<file path="src/rtl/arm_multicycle_controller.sv">
`default_nettype none
// ============================================================================
// Module      : arm_multicycle_controller
// Description : Multicycle ARM control unit: state sequencer, ALU decoder,
//               NZCV flag register and condition-gated write enables.
// Revision    : 1.0 - initial release
// ============================================================================
module arm_multicycle_controller (
    input  logic       clk,
    input  logic       rst_n,
    input  logic [3:0] Cond,
    input  logic [1:0] Op,
    input  logic [5:0] Funct,
    input  logic [3:0] Rd,
    input  logic [3:0] ALUFlags,
    output logic       PCWrite,
    output logic       MemWrite,
    output logic       RegWrite,
    output logic       IRWrite,
    output logic       AdrSrc,
    output logic       ALUSrcA,
    output logic [1:0] ALUSrcB,
    output logic [1:0] ResultSrc,
    output logic [1:0] ImmSrc,
    output logic [1:0] RegSrc,
    output logic [1:0] ALUControl
);

    typedef enum logic [3:0] {
        S_FETCH  = 4'd0,
        S_DECODE = 4'd1,
        S_MEMADR = 4'd2,
        S_MEMRD  = 4'd3,
        S_MEMWB  = 4'd4,
        S_MEMWR  = 4'd5,
        S_EXECR  = 4'd6,
        S_EXECI  = 4'd7,
        S_ALUWB  = 4'd8,
        S_BRANCH = 4'd9
    } state_t;

    localparam logic [1:0] c_OP_DP  = 2'b00;
    localparam logic [1:0] c_OP_MEM = 2'b01;
    localparam logic [1:0] c_OP_BR  = 2'b10;

    state_t     r_state;
    logic [3:0] r_flags;
    logic       r_cond_ex;

    logic       w_cond_ex;
    logic       w_alu_op;
    logic       w_regw;
    logic       w_memw;
    logic       w_branch;
    logic       w_pcs;
    logic       w_rd_pc;
    logic [1:0] w_alu_ctrl;
    logic [1:0] w_flagw;
    logic       w_nowrite;

    logic w_n, w_z, w_c, w_v;
    assign {w_n, w_z, w_c, w_v} = r_flags;

    // Condition evaluated against the stored flags, captured at end of DECODE.
    always_comb begin
        w_cond_ex = 1'b0;
        case (Cond)
            4'b0000: w_cond_ex = w_z;
            4'b0001: w_cond_ex = ~w_z;
            4'b0010: w_cond_ex = w_c;
            4'b0011: w_cond_ex = ~w_c;
            4'b0100: w_cond_ex = w_n;
            4'b0101: w_cond_ex = ~w_n;
            4'b0110: w_cond_ex = w_v;
            4'b0111: w_cond_ex = ~w_v;
            4'b1000: w_cond_ex = w_c & ~w_z;
            4'b1001: w_cond_ex = ~w_c | w_z;
            4'b1010: w_cond_ex = (w_n == w_v);
            4'b1011: w_cond_ex = (w_n != w_v);
            4'b1100: w_cond_ex = ~w_z & (w_n == w_v);
            4'b1101: w_cond_ex = w_z | (w_n != w_v);
            4'b1110: w_cond_ex = 1'b1;
            default: w_cond_ex = 1'b0;
        endcase
    end

    assign w_alu_op = (r_state == S_EXECR) || (r_state == S_EXECI);
    assign w_regw   = (r_state == S_MEMWB) || (r_state == S_ALUWB);
    assign w_memw   = (r_state == S_MEMWR);
    assign w_branch = (r_state == S_BRANCH);
    assign w_rd_pc  = (Rd == 4'hF);
    assign w_pcs    = (w_regw & w_rd_pc) | w_branch;

    // Unsupported commands fall through as no-write, no-flag operations.
    always_comb begin
        w_alu_ctrl = 2'b00;
        w_flagw    = 2'b00;
        w_nowrite  = 1'b0;
        if (w_alu_op) begin
            case (Funct[4:1])
                4'b0100: begin
                    w_alu_ctrl = 2'b00;
                    w_flagw    = {2{Funct[0]}};
                end
                4'b0010: begin
                    w_alu_ctrl = 2'b01;
                    w_flagw    = {2{Funct[0]}};
                end
                4'b0000: begin
                    w_alu_ctrl = 2'b10;
                    w_flagw    = {Funct[0], 1'b0};
                end
                4'b1100: begin
                    w_alu_ctrl = 2'b11;
                    w_flagw    = {Funct[0], 1'b0};
                end
                4'b1010: begin
                    w_alu_ctrl = 2'b01;
                    w_flagw    = 2'b11;
                    w_nowrite  = 1'b1;
                end
                default: begin
                    w_alu_ctrl = 2'b00;
                    w_flagw    = 2'b00;
                    w_nowrite  = 1'b1;
                end
            endcase
        end
    end

    always_ff @(posedge clk or negedge rst_n) begin
        if (!rst_n) begin
            r_state   <= S_FETCH;
            r_flags   <= 4'b0000;
            r_cond_ex <= 1'b0;
        end else begin
            case (r_state)
                S_FETCH:  r_state <= S_DECODE;
                S_DECODE: begin
                    case (Op)
                        c_OP_MEM: r_state <= S_MEMADR;
                        c_OP_DP:  r_state <= Funct[5] ? S_EXECI : S_EXECR;
                        c_OP_BR:  r_state <= S_BRANCH;
                        default:  r_state <= S_FETCH;
                    endcase
                end
                S_MEMADR: r_state <= Funct[0] ? S_MEMRD : S_MEMWR;
                S_MEMRD:  r_state <= S_MEMWB;
                S_MEMWB:  r_state <= S_FETCH;
                S_MEMWR:  r_state <= S_FETCH;
                S_EXECR,
                S_EXECI:  r_state <= w_nowrite ? S_FETCH : S_ALUWB;
                S_ALUWB:  r_state <= S_FETCH;
                S_BRANCH: r_state <= S_FETCH;
                default:  r_state <= S_FETCH;
            endcase

            if (r_state == S_DECODE) begin
                r_cond_ex <= w_cond_ex;
            end

            if (w_alu_op && r_cond_ex) begin
                if (w_flagw[1]) begin
                    r_flags[3:2] <= ALUFlags[3:2];
                end
                if (w_flagw[0]) begin
                    r_flags[1:0] <= ALUFlags[1:0];
                end
            end
        end
    end

    // Write enables are held low for the whole time reset is asserted.
    always_comb begin
        PCWrite    = rst_n & ((r_state == S_FETCH) | (w_pcs & r_cond_ex));
        RegWrite   = rst_n & w_regw & r_cond_ex & ~w_rd_pc;
        MemWrite   = rst_n & w_memw & r_cond_ex;
        IRWrite    = rst_n & (r_state == S_FETCH);
        AdrSrc     = 1'b0;
        ALUSrcA    = 1'b0;
        ALUSrcB    = 2'b00;
        ResultSrc  = 2'b00;
        ALUControl = w_alu_ctrl;
        ImmSrc     = Op;
        RegSrc     = {Op == c_OP_MEM, Op == c_OP_BR};
        case (r_state)
            S_FETCH,
            S_DECODE: begin
                ALUSrcA   = 1'b1;
                ALUSrcB   = 2'b10;
                ResultSrc = 2'b10;
            end
            S_MEMADR: ALUSrcB   = 2'b01;
            S_MEMRD:  AdrSrc    = 1'b1;
            S_MEMWB:  ResultSrc = 2'b01;
            S_MEMWR:  AdrSrc    = 1'b1;
            S_EXECI:  ALUSrcB   = 2'b01;
            S_BRANCH: begin
                ALUSrcB   = 2'b01;
                ResultSrc = 2'b10;
            end
            default: begin
                AdrSrc    = 1'b0;
                ResultSrc = 2'b00;
            end
        endcase
    end

endmodule
`default_nettype wire

</file>
<file path="config.mk">
export PLATFORM = ihp-sg13g2
export DESIGN_NAME = arm_multicycle_controller
export DESIGN_NICKNAME = d
export VERILOG_FILES = /design/src/rtl/arm_multicycle_controller.sv
export SDC_FILE = /design/constraint.sdc
export NUM_CORES = 1
export LEC_CHECK = 0
export ABC_AREA = 1
export BUFFER_PORTS_ARGS = -buffer_cell sg13g2_buf_4
export CAP_MARGIN = 20
export CORE_AREA = 18 18 81 84
export DETAILED_ROUTE_END_ITERATION = 12
export DIE_AREA = 0 0 99 102
export GPL_TIMING_DRIVEN = 0
export PLACE_DENSITY_LB_ADDON = 0.05
export SETUP_SLACK_MARGIN = 0.02
export SLEW_MARGIN = 20
export SYNTH_ARGS = -nofsm -noshare
export SYNTH_HDL_FRONTEND = slang
export SYNTH_SLANG_ARGS = --single-unit
</file>
<file path="constraint.sdc">
create_clock -name clk -period 1 [get_ports clk]
set_input_delay 0.2 -clock clk [delete_from_list [all_inputs] [get_ports clk]]
set_output_delay 0.2 -clock clk [all_outputs]
set_load 0.01 [all_outputs]
</file>
<file path="ihp-sg13g2_excerpts/config.mk">
# Some lines of ihp-sg13g2/config.mk
# A value set with ?= is a default, which the design's own settings replace.
export DONT_USE_CELLS += \
sg13g2_lgcp_1 \
sg13g2_sighold \
sg13g2_slgcp_1 \
sg13g2_dfrbp_2
export CORE_MARGIN ?= 17.5
export PLACE_DENSITY ?= 0.65
export MIN_ROUTING_LAYER    ?= Metal2
export MAX_ROUTING_LAYER    ?= Metal5
</file>
<file path="ihp-sg13g2_excerpts/tech.lef">
# Some lines of ihp-sg13g2/lef/sg13g2_tech.lef
LAYER Metal2
  TYPE ROUTING ;
  DIRECTION VERTICAL ;
  PITCH 0.48 ;
  WIDTH 0.20 ;
END Metal2
LAYER Metal3
  TYPE ROUTING ;
  DIRECTION HORIZONTAL ;
  PITCH 0.42 ;
  WIDTH 0.20 ;
END Metal3
LAYER Metal4
  TYPE ROUTING ;
  DIRECTION VERTICAL ;
  PITCH 0.48 ;
  WIDTH 0.20 ;
END Metal4
LAYER Metal5
  TYPE ROUTING ;
  DIRECTION HORIZONTAL ;
  PITCH 0.42 ;
  WIDTH 0.20 ;
END Metal5
# Some lines of ihp-sg13g2/lef/sg13g2_stdcell.lef
SITE CoreSite
  CLASS CORE ;
  SIZE 0.48 BY 3.78 ;
END CoreSite
</file>
<file path="ihp-sg13g2_excerpts/setRC.tcl">
# Some lines of ihp-sg13g2/setRC.tcl
# kohm/um and pF/um, for estimates until the routed wires are extracted.
set_layer_rc -layer Metal2 -resistance 2.53519E-03 -capacitance 1.69121E-04
set_layer_rc -layer Metal3 -resistance 1.54329E-03 -capacitance 1.82832E-04
set_layer_rc -layer Metal4 -resistance 6.31424E-04 -capacitance 1.66454E-04
set_layer_rc -layer Metal5 -resistance 6.84051E-04 -capacitance 8.57431E-05
set_wire_rc -signal -resistance 2.07259E-03 -capacitance 1.73072E-04
set_wire_rc -clock -resistance 2.48603E-03 -capacitance 1.44812E-04
</file>
<file path="ihp-sg13g2_excerpts/cells.lib">
/* Excerpt of the cell library that the flow read, with its values unchanged. Cells: for some kinds
   of gate, the type with the most instances after synthesis of run 1. It also covers part of the
   worst setup path after layout of run 1. Delay tables are given for some arcs of that path, cut to
   the rows and columns near its slews and loads. Where several tables fit an arc's edges, the
   slowest sets its delay; tables that set no delay on this path are left out. The other tables are
   samples, cut to their first index points. Other cells, attributes and tables are omitted. */
/* ihp-sg13g2/lib/sg13g2_stdcell_typ_1p20V_25C.lib */
library (sg13g2_stdcell_typ_1p20V_25C) {
  delay_model : table_lookup;
  capacitive_load_unit (1,pf);
  leakage_power_unit : "1pW";
  time_unit : "1ns";
  voltage_unit : "1V";
  nom_temperature : 25;
  nom_voltage : 1.2;
  operating_conditions (sg13g2_stdcell_typ_1p20V_25C) {
    process : 1;
    temperature : 25;
    voltage : 1.2;
  }
  power_lut_template (POWER_7x7ds1) {
    variable_1 : input_transition_time;
    variable_2 : total_output_net_capacitance;
  }
  lu_table_template (TIMING_DELAY_7x7ds1) {
    variable_1 : input_net_transition;
    variable_2 : total_output_net_capacitance;
  }
  power_lut_template (passive_POWER_7x1ds1) {
    variable_1 : input_transition_time;
  }
  cell (sg13g2_a21o_1) {
    area : 12.7008;
    pin (X) {
      direction : "output";
      function : "((A1*A2)+B1)";
      timing () {
        related_pin : "A1";
        timing_sense : positive_unate;
        timing_type : combinational;
        when : "!B1";
        cell_rise (TIMING_DELAY_7x7ds1) {
          index_1 ("0.0186, 0.0966, 0.174");
          index_2 ("0.001, 0.0234, 0.039");
          values ( \
            "0.0807687, 0.15146, 0.195473", \
            "0.116643, 0.187459, 0.231451", \
            "0.142067, 0.214006, 0.258032" \
          );
        }
      }
    }
    pin (A1) {
      direction : "input";
      capacitance : 0.00271758;
    }
    pin (A2) {
      direction : "input";
      capacitance : 0.00280734;
    }
    pin (B1) {
      direction : "input";
      capacitance : 0.00263163;
    }
  }
  cell (sg13g2_buf_4) {
    area : 14.5152;
    pin (X) {
      direction : "output";
      function : "A";
      timing () {
        related_pin : "A";
        timing_sense : positive_unate;
        timing_type : combinational;
        cell_rise (TIMING_DELAY_7x7ds1) {
          index_1 ("0.0186, 0.0966");
          index_2 ("0.001, 0.0936");
          values ( \
            "0.0708627, 0.146472", \
            "0.112562, 0.189354" \
          );
        }
      }
    }
    pin (A) {
      direction : "input";
      capacitance : 0.00370215;
    }
  }
  cell (sg13g2_dfrbpq_1) {
    area : 48.9888;
    cell_leakage_power : 510.516;
    pin (Q) {
      direction : "output";
      function : "IQ";
    }
    pin (CLK) {
      direction : "input";
      capacitance : 0.00276968;
      internal_power () {
        rise_power (passive_POWER_7x1ds1) {
          index_1 ("0.0186, 0.0966, 0.174");
          values ( \
            "0.0110468, 0.0106605, 0.0106869" \
          );
        }
      }
    }
    pin (D) {
      direction : "input";
      capacitance : 0.00141962;
    }
    pin (RESET_B) {
      direction : "input";
      capacitance : 0.00508666;
    }
    ff (IQ,IQN) {
      clear : "RESET_B'";
      clocked_on : "CLK";
      next_state : "D";
    }
  }
  cell (sg13g2_dfrbpq_2) {
    area : 50.8032;
    pin (Q) {
      direction : "output";
      function : "IQ";
      timing () {
        related_pin : "CLK";
        timing_sense : non_unate;
        timing_type : rising_edge;
        cell_rise (TIMING_DELAY_7x7ds1) {
          index_1 ("0.0186, 0.0966");
          index_2 ("0.001, 0.0468, 0.078");
          values ( \
            "0.167479, 0.239245, 0.282804", \
            "0.205028, 0.276785, 0.320311" \
          );
        }
      }
    }
    pin (CLK) {
      direction : "input";
      capacitance : 0.00277906;
    }
    pin (D) {
      direction : "input";
      capacitance : 0.00142328;
    }
    pin (RESET_B) {
      direction : "input";
      capacitance : 0.00513072;
    }
    ff (IQ,IQN) {
      clear : "RESET_B'";
      clocked_on : "CLK";
      next_state : "D";
    }
  }
  cell (sg13g2_inv_1) {
    area : 5.4432;
    cell_leakage_power : 63.0032;
    pin (Y) {
      direction : "output";
      function : "!(A)";
    }
    pin (A) {
      direction : "input";
      capacitance : 0.00286745;
    }
  }
  cell (sg13g2_nand2_1) {
    area : 7.2576;
    cell_leakage_power : 81.2456;
    pin (Y) {
      direction : "output";
      function : "!(A*B)";
      internal_power () {
        related_pin : "B";
        rise_power (POWER_7x7ds1) {
          index_1 ("0.0186, 0.0966, 0.174");
          index_2 ("0.001, 0.0234, 0.039");
          values ( \
            "0.00191815, 0.00206323, 0.00203896", \
            "0.00176814, 0.00192937, 0.00193448", \
            "0.00188254, 0.00186873, 0.00190522" \
          );
        }
      }
    }
    pin (A) {
      direction : "input";
      capacitance : 0.00288593;
    }
    pin (B) {
      direction : "input";
      capacitance : 0.00297812;
    }
  }
  cell (sg13g2_nor2_1) {
    area : 7.2576;
    cell_leakage_power : 82.9235;
    pin (Y) {
      direction : "output";
      function : "!(A+B)";
    }
    pin (A) {
      direction : "input";
      capacitance : 0.00304068;
    }
    pin (B) {
      direction : "input";
      capacitance : 0.00291906;
    }
  }
  cell (sg13g2_nor2b_2) {
    area : 12.7008;
    pin (Y) {
      direction : "output";
      function : "!(A+!B_N)";
      timing () {
        related_pin : "B_N";
        timing_sense : positive_unate;
        timing_type : combinational;
        cell_rise (TIMING_DELAY_7x7ds1) {
          index_1 ("0.0186, 0.0966");
          index_2 ("0.001, 0.0468, 0.078");
          values ( \
            "0.0785573, 0.213982, 0.30378", \
            "0.116584, 0.252127, 0.34221" \
          );
        }
      }
    }
    pin (A) {
      direction : "input";
      capacitance : 0.00567165;
    }
    pin (B_N) {
      direction : "input";
      capacitance : 0.00268047;
    }
  }
  cell (sg13g2_o21ai_1) {
    area : 9.072;
    cell_leakage_power : 126.64;
    pin (Y) {
      direction : "output";
      function : "!((A1+A2)*B1)";
      timing () {
        related_pin : "A2";
        timing_sense : negative_unate;
        timing_type : combinational;
        cell_rise (TIMING_DELAY_7x7ds1) {
          index_1 ("0.0186, 0.0966");
          index_2 ("0.001, 0.0234");
          values ( \
            "0.0584838, 0.216364", \
            "0.0878974, 0.251992" \
          );
        }
      }
    }
    pin (A1) {
      direction : "input";
      capacitance : 0.00337155;
    }
    pin (A2) {
      direction : "input";
      capacitance : 0.0033406;
    }
    pin (B1) {
      direction : "input";
      capacitance : 0.00320963;
    }
  }
}
</file>
== Use of the excerpt's cells after synthesis of run 1 ==
{| class="wikitable"
|+ Instances and area
! cell type !! count !! area (um^2)
|-
| nand2_1 || 35 || 254.0
|-
| inv_1 || 20 || 108.9
|-
| nor2_1 || 13 || 94.3
|-
| dfrbpq_1 || 9 || 440.9
|-
| o21ai_1 || 8 || 72.6
|-
| a21o_1 || 1 || 12.7
|-
| nor2b_2 || 1 || 12.7
|-
| types not in the excerpt (13) || 46 || 435.5
|-
| all cells || 133 || 1431.6
|}

== Cell delays on the worst setup path of the routed design of run 1 ==
With extracted wires. A load is pins plus wire; the timer also models wire resistance, so a delay can differ from the table's value at that load.

* Path kind: flip-flop to output port
* Launch clock arrival: 0.1530 ns

{| class="wikitable"
|+ Arcs
! cell type !! pins !! edge in and out !! input wire delay (ns) !! slew at the input (ns) !! load (pF) !! cell delay (ns) !! arrival at the output (ns)
|-
| dfrbpq_2 || CLK to Q || rise to rise || 0.0000 || 0.0521 || 0.0171 || 0.2087 || 0.3617
|-
| nor2b_2 || B_N to Y || rise to rise || 0.0001 || 0.0474 || 0.0129 || 0.1277 || 0.4895
|-
| o21ai_1 || A2 to Y || rise to fall || 0.0001 || 0.0725 || 0.0087 || 0.0906 || 0.5801
|-
| o21ai_1 || A2 to Y || fall to rise || 0.0001 || 0.0721 || 0.0036 || 0.0971 || 0.6773
|-
| a21o_1 || A1 to X || rise to rise || 0.0000 || 0.0797 || 0.0050 || 0.1214 || 0.7987
|-
| buf_4 || A to X || rise to rise || 0.0000 || 0.0359 || 0.0124 || 0.0894 || 0.8882
|}

* Arrival time: 0.8883 ns
* Data required time: 0.8000 ns
* Setup slack: -0.0883 ns

==> reports/metrics.yaml, run 1 <==
run_status:
  status: "finished with violations"
  violations: "setup timing"
cts:
  clkTransAtPathRegs_ns: 0.05
  cts-root-buf: "buf_2"
  htree_levels: 1
  cts_sinks: 9
  insertion_delay_ns: 0.15
  clockBufferDepth: 2
  cts_tree: "done"
  cts_buffers: 3
synth:
  synthSimpleGateAreaFrac_pct: 48.0
  synth_top_cell_area_share_pct: 30.8
  synth_compound_area_share_pct: 9.76
  synth_comb_area_leader: "simple AND/OR/NAND/NOR gates"
  synth.most_common_cell: "nand2_1"
  syn-cell-area_sq_mm: 0.00143
  yosys_warnings: 1
  ys_ff_latch: 9
  avgSynthCellArea_sq_um: 10.8
  synth-xor-area-share_pct: 0
  synthFlopType: "dfrbpq_1"
  synthMuxAreaShare_pct: 0
  syn_inst: 133
  yosysUniqueCellTypes: 20
  synth_nets: 155
  synth_top_area_cell: "dfrbpq_1"
  synth_seq_area_share_pct: 30.8
  netlist_top_cells_count: "nand2_1 (35), inv_1 (20), nor2_1 (13)"
  synthTopCellsByArea: "dfrbpq_1 (31%), nand2_1 (18%), inv_1 (7.6%)"
critical_path:
  start_kind: "flip-flop"
  critPathKind: "reg2out"
  reg2reg_depth: 10
  r2r-start: "r_state[2]"
  cp_data_arrival_time_ns: 0.89
  required_ns: 0.80
  critical_path.endpoint_type: "output port"
  worstSetupStartpoint: "r_state[3]"
  cp_max_fo: 3
timing:
  fin_skew_ns: 0.000760
  period_needed_ns: 1.09
  rsz0062_at_grt: "true"
  drv_fanout: 0
  fin_crit_sh_pct: 109
  final_hold_viol_count: 0
  setup_ws_ns: -0.0883
  fmax_ghz: 0.919
  maxSlewViolCount: 0
  relSlewSlack_pct: 93.6
  finalSetupViolCount: 6
  tightest_slew_ns: 0.160
global_routing:
  grt_first_pass_wirelength_um: 5720
  antenna_found_initial: 0
  grt_pass1_vias: 966
  grt-ovfl-total: 0
  grt_max_degree: 9
  grt_usage_pct: 5.10
routing:
  wirelength_metal2_um: 2110
  drc_errors: 0
  highest_layer: "Metal4"
  firstDrtPassIters: 4
  wl_metal4_um: 42
  post_drt_via_cell_ratio: 4.97
  dr_wl_metal3_um: 1460
  vias: 929
  first_iter_violations: 28
  ant_nets: 0
  finalWirelength_um: 3610
  wire_per_inst_um: 19.3
final_layout:
  fin_area_sq_mm: 0.00226
  area_growth_pct: 57.8
  fin_nets: 210
  diodes: 0
  drive_above_1_share_pct: 46.5
floorplan:
  die_h_um: 102
  die_area_sq_mm: 0.0101
  coreArea_sq_mm: 0.00401
  fp-row-count: 17
  n_tap_cell: 0
  start_util_pct: 35.7
  io_pins: 38
  die_w_um: 99
flow_run:
  timing.max_cap.violations: 0
power_and_ir_drop:
  finalPower_uw: 2010
  leakagePower_uw: 0.123
  vdd_drop_max_mv: 12.6
  p_per_area_mw_per_mm2: 888
worst_hold_path:
  hp-class: "in2reg"
  hp-start: "ALUFlags[0]"
  min_path_cells: 3
placement:
  dp_slack_ns: -0.130
  place_hpwl_um: 2820
  io_buffer_count: 37
  placed_area_sq_mm: 0.00198
  place_congestion: 0.512
## timing repair
| action | CTS | global route |
|---|---|---|
| resized for setup | 19 | 21 |
| hold buffers | 0 | 0 |
| endpoints found under the setup margin | 10 | 20 |
| pin swaps | 4 | 10 |
| setup buffers | 8 | 5 |
## per-layer routing
| metal | global-route usage [%] | vias up |
|---|---|---|
| Metal5 | 0 | - |
| Metal4 | 0 | 0 |
| Metal3 | 7.40 | 8 |
| Metal2 | 13.6 | 393 |
| Metal1 | - | 528 |
## layout by cell type (no fill, tap or decap)
master	n
buf_4	35
nand2_1	28
inv_1	18
nor2_2	14
nand3_1	12
buf_1	12
nand2_2	11
o21ai_1	8
buf_2	5
dfrbpq_1	5
nor2_1	4
inv_2	4
buf_8	4
dfrbpq_2	4
inv_4	3
nor2b_2	3
nor2b_1	3
a21oi_2	3
a21oi_1	3
nand4_1	2
nand3b_1	1
and3_1	1
a21o_1	1
nor3_2	1
nand2b_1	1
nor3_1	1
## flip-flops by register name, summed over array words and instances, names as in the netlist
register	cells
r_flags	4
r_state	4
r_cond_ex	1
## worst max-delay path: stages (launching register included)
cell and delay [ns]:
dfrbpq_2 0.21, nor2b_2 0.13, o21ai_1 0.09, o21ai_1 0.10
a21o_1 0.12, buf_4 0.09
## through the flow
stage | instances | hold slack [ns] | utilization (%) | TNS, ns
2_1_floorplan | 133 | 0.275 | - | 0
3_3_place_gp | 170 | 0.297 | 49.1 | 0
3_5_place_dp | 171 | 0.298 | 49.3 | -0.299
4_1_cts | 183 | 0.205 | 53.3 | -0.122
5_1_grt | 187 | 0.195 | 56.3 | -1.18
6_report | 187 | 0.207 | 56.3 | -0.204
## power by group
part           switching [uW]  internal, uW  total [uW]
clock network            74.3          62.5         137
logic                     524           582        1110
registers                87.8           675         763
## final cells by class
| class | count | area, sq um |
|---|---|---|
| clock inverters | 1 | 5.44 |
| multi-input cells | 97 | 916 |
| clock buffers | 3 | 27.2 |
| inverters | 24 | 154 |
| fillers | 251 | 1750 |
| flip-flops and latches | 9 | 448 |
| plain buffers | 3 | 23.6 |
| repair buffers | 50 | 684 |
## logic make-up after synthesis
family / Yosys count
buf+inv: 27
simple gates: 82
compound gates: 15
flops: 9
## path summary, 6_finish.rpt
| path | slack (ns) | endpoint |
|---|---|---|
| min | 0.21 | r_flags[0] |
| max in group asynchronous | 0.61 | r_state[0] |
| min in group asynchronous | 0.23 | r_state[3] |
| min reg2reg | 0.31 | r_flags[2] |
| max reg2reg | -0.01 | r_flags[1] |
| max | -0.09 | PCWrite |
(Power assumes the default switching activity.)
==> run 2, diff against run 1 <==
- PLACE_DENSITY_LB_ADDON: 0.05 -> unset
- clock period: 1 -> 1.05 ns (I/O delays scaled with it)
==> run 2 against run 1 <==
Net effect: the flow still finishes with violations (setup timing); global-route usage is 0.23 points lower; cell area is 4.1% lower; critical path depth stayed put; register-to-register slack better by 0.06 ns; final cell count fell by 2.7%; total power is 13% lower; non-clock buffer count decreased by 5; hold slack better by 0.0064 ns; largest cell class unchanged.
==> reports/metrics.yaml, run 2 (synthesis gave the netlist of run 1 again) <==
run_status:
  status: "finished with violations"
  violations: "setup timing"
final_layout:
  final_cell_mix: "buf_4 (36), nand2_1 (34), inv_1 (19)"
  final_util_pct: 54.0
  largestRegisters: "r_flags: 4 flops, r_state: 4 flops, r_cond_ex: 1 flops"
  final_common_cell: "buf_4"
  regArea_sq_um: 446
  diodes: 0
  fillers: 256
  drive_above_1_share_pct: 40.1
  fin_nets: 205
  area_growth_pct: 51.3
  multi_input_area_sq_um: 876
  fin_cells: 182
critical_path:
  cp_max_fo: 3
  cp_data_arrival_time_ns: 0.90
  critPathMaxStageDelay_ns: 0.21
  r2r_setup_slack_ns: 0.05
  critPathKind: "reg2out"
  reg2reg_depth: 7
  worstPathCellList: "nor2b_2 > o21ai_1 > o21ai_1 > a21o_1 > buf_4"
  critical_path.endpoint_type: "output port"
  start_kind: "flip-flop"
  critical_path_buf_inv_count: 1
  r2r-start: "r_state[1]"
  path_delay_family: "compound AO/OA/AOI/OAI gates"
  crit_slowest_cell: "dfrbpq_2"
  crit_top_cell: "o21ai_1"
  required_ns: 0.84
  r2r_end: "r_flags[1]"
global_routing:
  grtUsagemetal2_pct: 13.7
  grt-ovfl-total: 0
  grt_usage_pct: 4.87
  use_metal3_pct: 6.54
  antenna_found_initial: 0
  grt_first_pass_wirelength_um: 5540
  grt_pass1_vias: 938
  top_usage_layer: "Metal2"
  grt_use_metal4_pct: 0
  grt_max_degree: 9
routing:
  drc_errors: 0
  finalWirelength_um: 3490
  ant_nets: 0
  vias: 913
  first_iter_violations: 34
  wire_per_inst_um: 19.1
  firstDrtPassIters: 4
  post_drt_via_cell_ratio: 5.02
cts:
  cts_tree: "done"
  clockBufferDepth: 2
  insertion_delay_ns: 0.15
  cts_sinks: 9
  clkTransAtPathRegs_ns: 0.05
  htree_levels: 1
  cts-root-buf: "buf_2"
  cts_buffers: 3
timing:
  fin_skew_ns: 0.00291
  fmax_ghz: 0.904
  finalSetupViolCount: 4
  final_hold_viol_count: 0
  maxSlewViolCount: 0
  relSlewSlack_pct: 94.6
  fin_crit_sh_pct: 105
  drv_fanout: 0
  rsz0062_at_grt: "true"
  tightest_slew_ns: 0.136
  setup_ws_ns: -0.0557
  period_needed_ns: 1.11
worst_hold_path:
  hp-class: "in2reg"
  min_path_cells: 3
  whs_endpoint: "r_flags[0]"
  hp-start: "ALUFlags[0]"
floorplan:
  n_tap_cell: 0
  start_util_pct: 35.7
  die_w_um: 99
  io_pins: 38
  die_area_sq_mm: 0.0101
  die_h_um: 102
  fp-row-count: 17
  coreArea_sq_mm: 0.00401
power_and_ir_drop:
  p_per_area_mw_per_mm2: 807
  vdd_drop_max_mv: 8.52
  finalPower_uw: 1750
  leakagePower_uw: 0.127
placement:
  io_buffer_count: 37
  place_hpwl_um: 2890
  post-place-cells: 171
  place_congestion: 0.491
flow_run:
  timing.max_cap.violations: 0
==> run 2: changes by cell type in the layout (fill, tap and decap cells not counted), sizes merged <==
cell	before	now
buf	56	51
==> run 2: per-layer routing <==
layer	vias up	routed length (um)
Metal1	517	-
Metal2	379	2120
Metal3	17	1290
Metal4	0	79
Metal5	-	0
==> run 2: layout make-up <==
class	instances	share of cell area, %
Sequential cell	9	20.6
Inverter	24	7.04
Clock buffer	3	1.26
Buffer	3	1.01
Clock inverter	1	0.251
Multi-Input combinational cell	97	40.5
Timing Repair Buffer	45	29.4
==> run 2: worst reg2reg max path, stage delays in order, from the launching register on <==
cell,delay [ns]
dfrbpq_1,0.26
inv_1,0.09
nor2_2,0.11
inv_4,0.06
buf_8,0.08
nor2b_2,0.10
nand2_2,0.10
a21oi_1,0.09
==> run 2: power by group <==
| part | switching (uW) | total (uW) | internal, uW |
|---|---|---|---|
| combinational | 426 | 883 | 457 |
| clock | 71.4 | 131 | 59.5 |
| sequential | 94.0 | 734 | 640 |
| total | 591 | 1750 | 1160 |
==> run 2: timing repair <==
action | in CTS | in global routing
hold buffers | 0 | 0
pin swaps | 1 | 4
cloned | 0 | 0
setup buffers | 3 | 4
setup endpoints to repair | 8 | 13
gates resized for setup | 14 | 11
==> run 2: how the worst max path moves through the flow <==
stage	slack [ns]	startpoint	end	cells after the start
after floorplan	0.22	r_state[2]	r_flags[0]	9
after global placement	0.04	r_state[0]	PCWrite	6
after detailed placement	-0.07	rst_n	RegWrite	5
after CTS	-0.05	r_state[0]	PCWrite	6
after global routing	-0.12	r_state[2]	PCWrite	6
final	-0.06	r_state[3]	PCWrite	5
==> run 2: metrics by stage <==
stage               area [sq um]  hold WS [ns]  setup WS, ns  setup TNS, ns
global route                2170         0.201        -0.117         -0.474
finish                      2170         0.214       -0.0557        -0.0908
global placement            1970         0.291        0.0383              0
CTS                         2080         0.218       -0.0497        -0.0497
floorplan                   1430         0.275         0.218              0
detailed placement          1980         0.293       -0.0709         -0.115
